==> src/rtl/seq_mod_reduce_pkg.sv <==
// Shared types and elaboration helpers for the sequential modular reducer.
package seq_mod_pkg;

  typedef enum logic [1:0] {
    IDLE,
    RUN,
    DONE
  } state_e;

  // Number of DIG_W-bit digits covering an IN_W-bit operand.
  function automatic int unsigned ndig(input int unsigned in_w, input int unsigned dig_w);
    return (in_w + dig_w - 1) / dig_w;
  endfunction

  function automatic int unsigned clog2(input int unsigned v);
    int unsigned r;
    r = 0;
    while ((32'd1 << r) < v) r++;
    return r;
  endfunction

endpackage

==> src/rtl/seq_mod_reduce_digit_step.sv <==
// One Horner step: acc_next = ((acc << DIG_W) | d) mod m, by a DIG_W-stage restoring subtract.
module mod_digit_step #(
  parameter int unsigned M_W   = 7,
  parameter int unsigned DIG_W = 4
) (
  input  logic [M_W-1:0]   acc,
  input  logic [DIG_W-1:0] d,
  input  logic [M_W-1:0]   m,
  output logic [M_W-1:0]   acc_next
);

  logic [M_W+DIG_W-1:0] t;
  logic [M_W+DIG_W-1:0] ms;

  // With acc < m the partial value is below m<<DIG_W, so one conditional
  // subtract per bit position leaves t < m. m == 0 inhibits the chain.
  always_comb begin
    t  = {acc, d};
    ms = '0;
    for (int unsigned k = 0; k < DIG_W; k++) begin
      ms = {{DIG_W{1'b0}}, m} << (DIG_W - 1 - k);
      if ((m != '0) && (t >= ms)) t = t - ms;
    end
    acc_next = t[M_W-1:0];
  end

endmodule

==> src/rtl/seq_mod_reduce.sv <==
// Iterative X mod M reducer: one DIG_W-bit digit per cycle, MSB digit first, valid/ready on both sides.
module seq_mod_reduce
  import seq_mod_pkg::*;
#(
  parameter int unsigned IN_W  = 300,
  parameter int unsigned M_W   = 7,
  parameter int unsigned DIG_W = 4
) (
  input  logic            clk,
  input  logic            rst,
  input  logic            in_valid,
  output logic            in_ready,
  input  logic [IN_W-1:0] X,
  input  logic [M_W-1:0]  M,
  output logic            out_valid,
  input  logic            out_ready,
  output logic [M_W-1:0]  R,
  output logic            err
);

  localparam int unsigned NDIG  = ndig(IN_W, DIG_W);
  localparam int unsigned PAD_W = NDIG * DIG_W;
  localparam int unsigned CNT_W = (clog2(NDIG) < 1) ? 1 : clog2(NDIG);

  state_e             state_q, state_d;
  logic [PAD_W-1:0]   sh_q, sh_d;
  logic [M_W-1:0]     acc_q, acc_d;
  logic [M_W-1:0]     m_q, m_d;
  logic [M_W-1:0]     r_q, r_d;
  logic [CNT_W-1:0]   cnt_q, cnt_d;
  logic               err_q, err_d;
  logic               eout_q, eout_d;
  logic [M_W-1:0]     acc_step;
  logic               accept;

  mod_digit_step #(
    .M_W   (M_W),
    .DIG_W (DIG_W)
  ) u_step (
    .acc      (acc_q),
    .d        (sh_q[PAD_W-1 -: DIG_W]),
    .m        (m_q),
    .acc_next (acc_step)
  );

  assign in_ready  = !rst && ((state_q == IDLE) || ((state_q == DONE) && out_ready));
  assign accept    = in_valid && in_ready;
  assign out_valid = (state_q == DONE);
  assign R         = r_q;
  assign err       = eout_q;

  always_comb begin
    state_d = state_q;
    sh_d    = sh_q;
    acc_d   = acc_q;
    m_d     = m_q;
    r_d     = r_q;
    cnt_d   = cnt_q;
    err_d   = err_q;
    eout_d  = eout_q;
    case (state_q)
      RUN: begin
        sh_d  = sh_q << DIG_W;
        acc_d = acc_step;
        cnt_d = cnt_q + CNT_W'(1);
        if (cnt_q == CNT_W'(NDIG - 1)) begin
          r_d     = err_q ? '0 : acc_step;
          eout_d  = err_q;
          state_d = DONE;
        end
      end
      DONE:    if (out_ready) state_d = IDLE;
      default: state_d = state_q;
    endcase
    // A load from DONE overrides the return to IDLE on the output handshake edge.
    if (accept) begin
      sh_d    = PAD_W'(X);
      m_d     = M;
      acc_d   = '0;
      cnt_d   = '0;
      err_d   = (M == '0);
      state_d = RUN;
    end
  end

  always_ff @(posedge clk or posedge rst) begin
    if (rst) begin
      state_q <= IDLE;
      sh_q    <= '0;
      acc_q   <= '0;
      m_q     <= '0;
      r_q     <= '0;
      cnt_q   <= '0;
      err_q   <= 1'b0;
      eout_q  <= 1'b0;
    end else begin
      state_q <= state_d;
      sh_q    <= sh_d;
      acc_q   <= acc_d;
      m_q     <= m_d;
      r_q     <= r_d;
      cnt_q   <= cnt_d;
      err_q   <= err_d;
      eout_q  <= eout_d;
    end
  end

endmodule

==> config.mk <==
export PLATFORM = ihp-sg13g2
export DESIGN_NAME = seq_mod_reduce
export DESIGN_NICKNAME = d
export VERILOG_FILES = /design/src/rtl/seq_mod_reduce_pkg.sv /design/src/rtl/seq_mod_reduce_digit_step.sv /design/src/rtl/seq_mod_reduce.sv
export SDC_FILE = /design/constraint.sdc
export NUM_CORES = 1
export LEC_CHECK = 0
export ABC_AREA = 0
export BUFFER_PORTS_ARGS = -buffer_cell sg13g2_buf_2
export CAP_MARGIN = 40
export CORE_MARGIN = 20
export CORE_UTILIZATION = 55
export CTS_CLUSTER_DIAMETER = 50
export DETAILED_ROUTE_END_ITERATION = 6
export GPL_TIMING_DRIVEN = 1
export PLACE_DENSITY = 0.82
export SYNTH_ARGS = -nofsm -noshare
export SYNTH_HDL_FRONTEND = slang
export SYNTH_SLANG_ARGS = --single-unit
==> constraint.sdc <==
create_clock -name clk -period 8.15 [get_ports clk]
set_input_delay 0.815 -clock clk [delete_from_list [all_inputs] [get_ports clk]]
set_output_delay 0.815 -clock clk [all_outputs]
set_load 0.005 [all_outputs]
==> run summary <==
register area: 16,300 sq um
Slew HR: 81.3%
post_cts resized: 0
critical path required time: 8.36 ns
Seq/Total Area, Yosys: 51.6%
Cell Area, Placed: 34,400 sq um
worst hold path type: register to register
first-pass GRT wire length: 114,000 microns
Worst Setup SP: m_q[4]
synthesis-to-finish area growth: 19.1%
Die X: 279 microns
number of global-route vias before repair: 16,700
Layout Skew: 0.0171 ns
Critical Setup Path Class: register to register
# diodes: 0
Hold WS: 0.284 ns
unrepaired setup endpoints after global routing: no
TritonCTS buffer count: 58
cell family with most CP delay: compound AO/OA/AOI/OAI gates
I/O Buffers: 320
Vias per Instance: 6.79
# clock sinks: 332
clock latency on the worst-skew pair: 0.34 ns
Avg Inst Size Synth: 15.7 sq um
Cell Area, Synth: 31,500 sq um
clk root buf: buf_8
DIE HEIGHT: 279 microns
share of layout cells above drive strength 1: 17.0%
number of post-CTS setup repair buffers: 0
n_taps: 0
Bufs and invs on worst path: 5
# fillers: 2,647
Residual DRC: 0
clock tree buffer depth: 3
Syn Inst Count: 2,007
r2r startpoint: m_q[4]
num rows: 62
max-fanout violation count: 0
total number of vias: 16,700
Avg WL per Cell: 30.2 microns
flops & latches, synth: 332
Metal3 wire len: 32,200 microns
Worst-path clk slew: 0.03 ns
WP data arrival: 5.77 ns
Largest stage delay, worst path: 0.38 ns
WL Metal2: 37,700 microns
Pre-antenna DRT Iters: 5
Post-Syn Nets: 2,318
Final TNS setup: 0 ns
final wirelength: 74,600 microns
critical path launch point type: register
total congestion overflow: 0
Tmin final: 5.56 ns
Metal4 WL: 4620 microns
status: finished clean
routability cong.: 0.596
dpl hpwl: 59,100 microns
Iter 0 DRT Violations: 1,428
most frequent CP cell: buf_1
largest net degree at the start of global routing: 9
Total Routing Usage GR: 12.1%
Die ar.: 78,100 sq um
critical path's slowest cell: o21ai_1
CP endpoint kind: register
origin of the worst min-delay path: sh_q[185]
Final Setup Violations: 0
slew at the pin with the worst max-slew slack: 0.469 ns
max-slew violations: 0
Final nets: 2,751
num ports: 321
Final Cycle Share: 68.2%
critical-path maximum fanout: 8
CTS tree: built
final core utilization: 67.0%
Design Area, Final: 37,500 sq um
initial antenna violation count: 0
Final Hold Vio Count: 0
ANT nets after route: 0
cts hold-fix bufs: 0
library cells used by synthesis: 38
initial core utilization: 56.3%
Core Area: 56,000 sq um
Max-Cap Viols: 0
fmax: 180 MHz
yosys warns: 1
Multi-input gate area: 13,300 sq um
CTS H-tree depth: 3
final timing paths:
path,end,slack [ns],cells after the start
min reg2reg,sh_q[185],0.28,2
max in group asynchronous,sh_q[243],5.67,9
max,acc_q[3],2.59,27
min,sh_q[185],0.28,2
min in group asynchronous,acc_q[2],0.82,2
max reg2reg,acc_q[3],2.59,27
worst min-delay path, stage by stage (launching register included):
cell and delay (ns):
dfrbpq_1 0.17, nand2_1 0.03, nand2_1 0.04
area by class of cell:
type | instances | area share, %
Clock buffer | 74 | 8.25
Multi-Input combinational cell | 1459 | 35.4
Timing Repair Buffer | 561 | 12.4
Sequential cell | 332 | 43.3
Clock inverter | 13 | 0.213
Inverter | 28 | 0.416
routing by layer:
metal   vias up  global-route usage (%)  share of wire [%]
Metal1     8151                       -                  -
Metal2     7816                    30.7                 51
Metal3      764                    18.7                 43
Metal4       15                   0.470                6.2
Metal5        -                       0              0.051
cell usage in the layout (no fill, tap or decap), drive strengths merged, types with 10 or more instances in the layout:
cell / n
a21o: 27
a21oi: 46
a221oi: 22
a22oi: 314
and2: 17
buf: 635
dfrbpq: 332
inv: 41
nand2: 660
nand2b: 15
nand3: 56
nand4: 13
nor2: 77
nor2b: 10
nor3: 38
nor4: 20
o21ai: 60
or4: 19
xnor2: 23
cell families after synthesis:
group                     Yosys count  share of synthesized area (%)
AOI/OAI and AO/OA                 469                           16.0
and+or+nand+nor                   951                           24.2
xor gates and xnor gates           31                           1.43
muxes                               8                          0.466
buffers and inverters             216                           6.25
DFF                               332                           51.6
through the flow:
stage	setup slack [ns]	std cells
6_report	2.59	2467
5_1_grt	2.33	2467
4_1_cts	2.81	2467
3_5_place_dp	2.85	2380
3_3_place_gp	3.21	2380
2_1_floorplan	1.53	2007
synth_stat cells:
master,number,area [sq um]
dfrbpq_1,332,16300
or2_1,7,63.5
buf_8,12,283
a221oi_1,22,319
or4_1,19,276
mux2_1,7,127
nor3_1,37,336
a21oi_1,43,390
o21ai_1,60,544
and3_1,9,114
or3_1,3,38.1
nor2b_1,8,72.6
a21o_1,27,343
nand2b_2,1,14.5
buf_1,142,1030
inv_2,2,14.5
nand4_1,13,142
nor4_1,14,152
a22oi_1,314,3410
nor3_2,1,16.3
nand3b_1,3,38.1
nand2_1,654,4750
xnor2_1,23,334
xor2_1,8,116
mux2_2,1,20.0
and2_1,17,154
nand2b_1,14,127
and4_1,4,58.1
inv_1,26,142
buf_16,3,136
nor2b_2,2,25.4
buf_4,15,218
a21oi_2,3,43.5
nor4_2,6,131
buf_2,16,145
nand2_2,6,65.3
nand3_1,56,508
nor2_1,77,559
flip-flops by register name, indices dropped and copies added, names as in the netlist:
name,flops
R,7
acc_q,7
cnt_q,7
err,1
err_q,1
m_q,7
sh_q,300
state_q,2
Power is not shown: default switching activity piles up to over one toggle a cycle in this logic, so the estimate is an artifact.
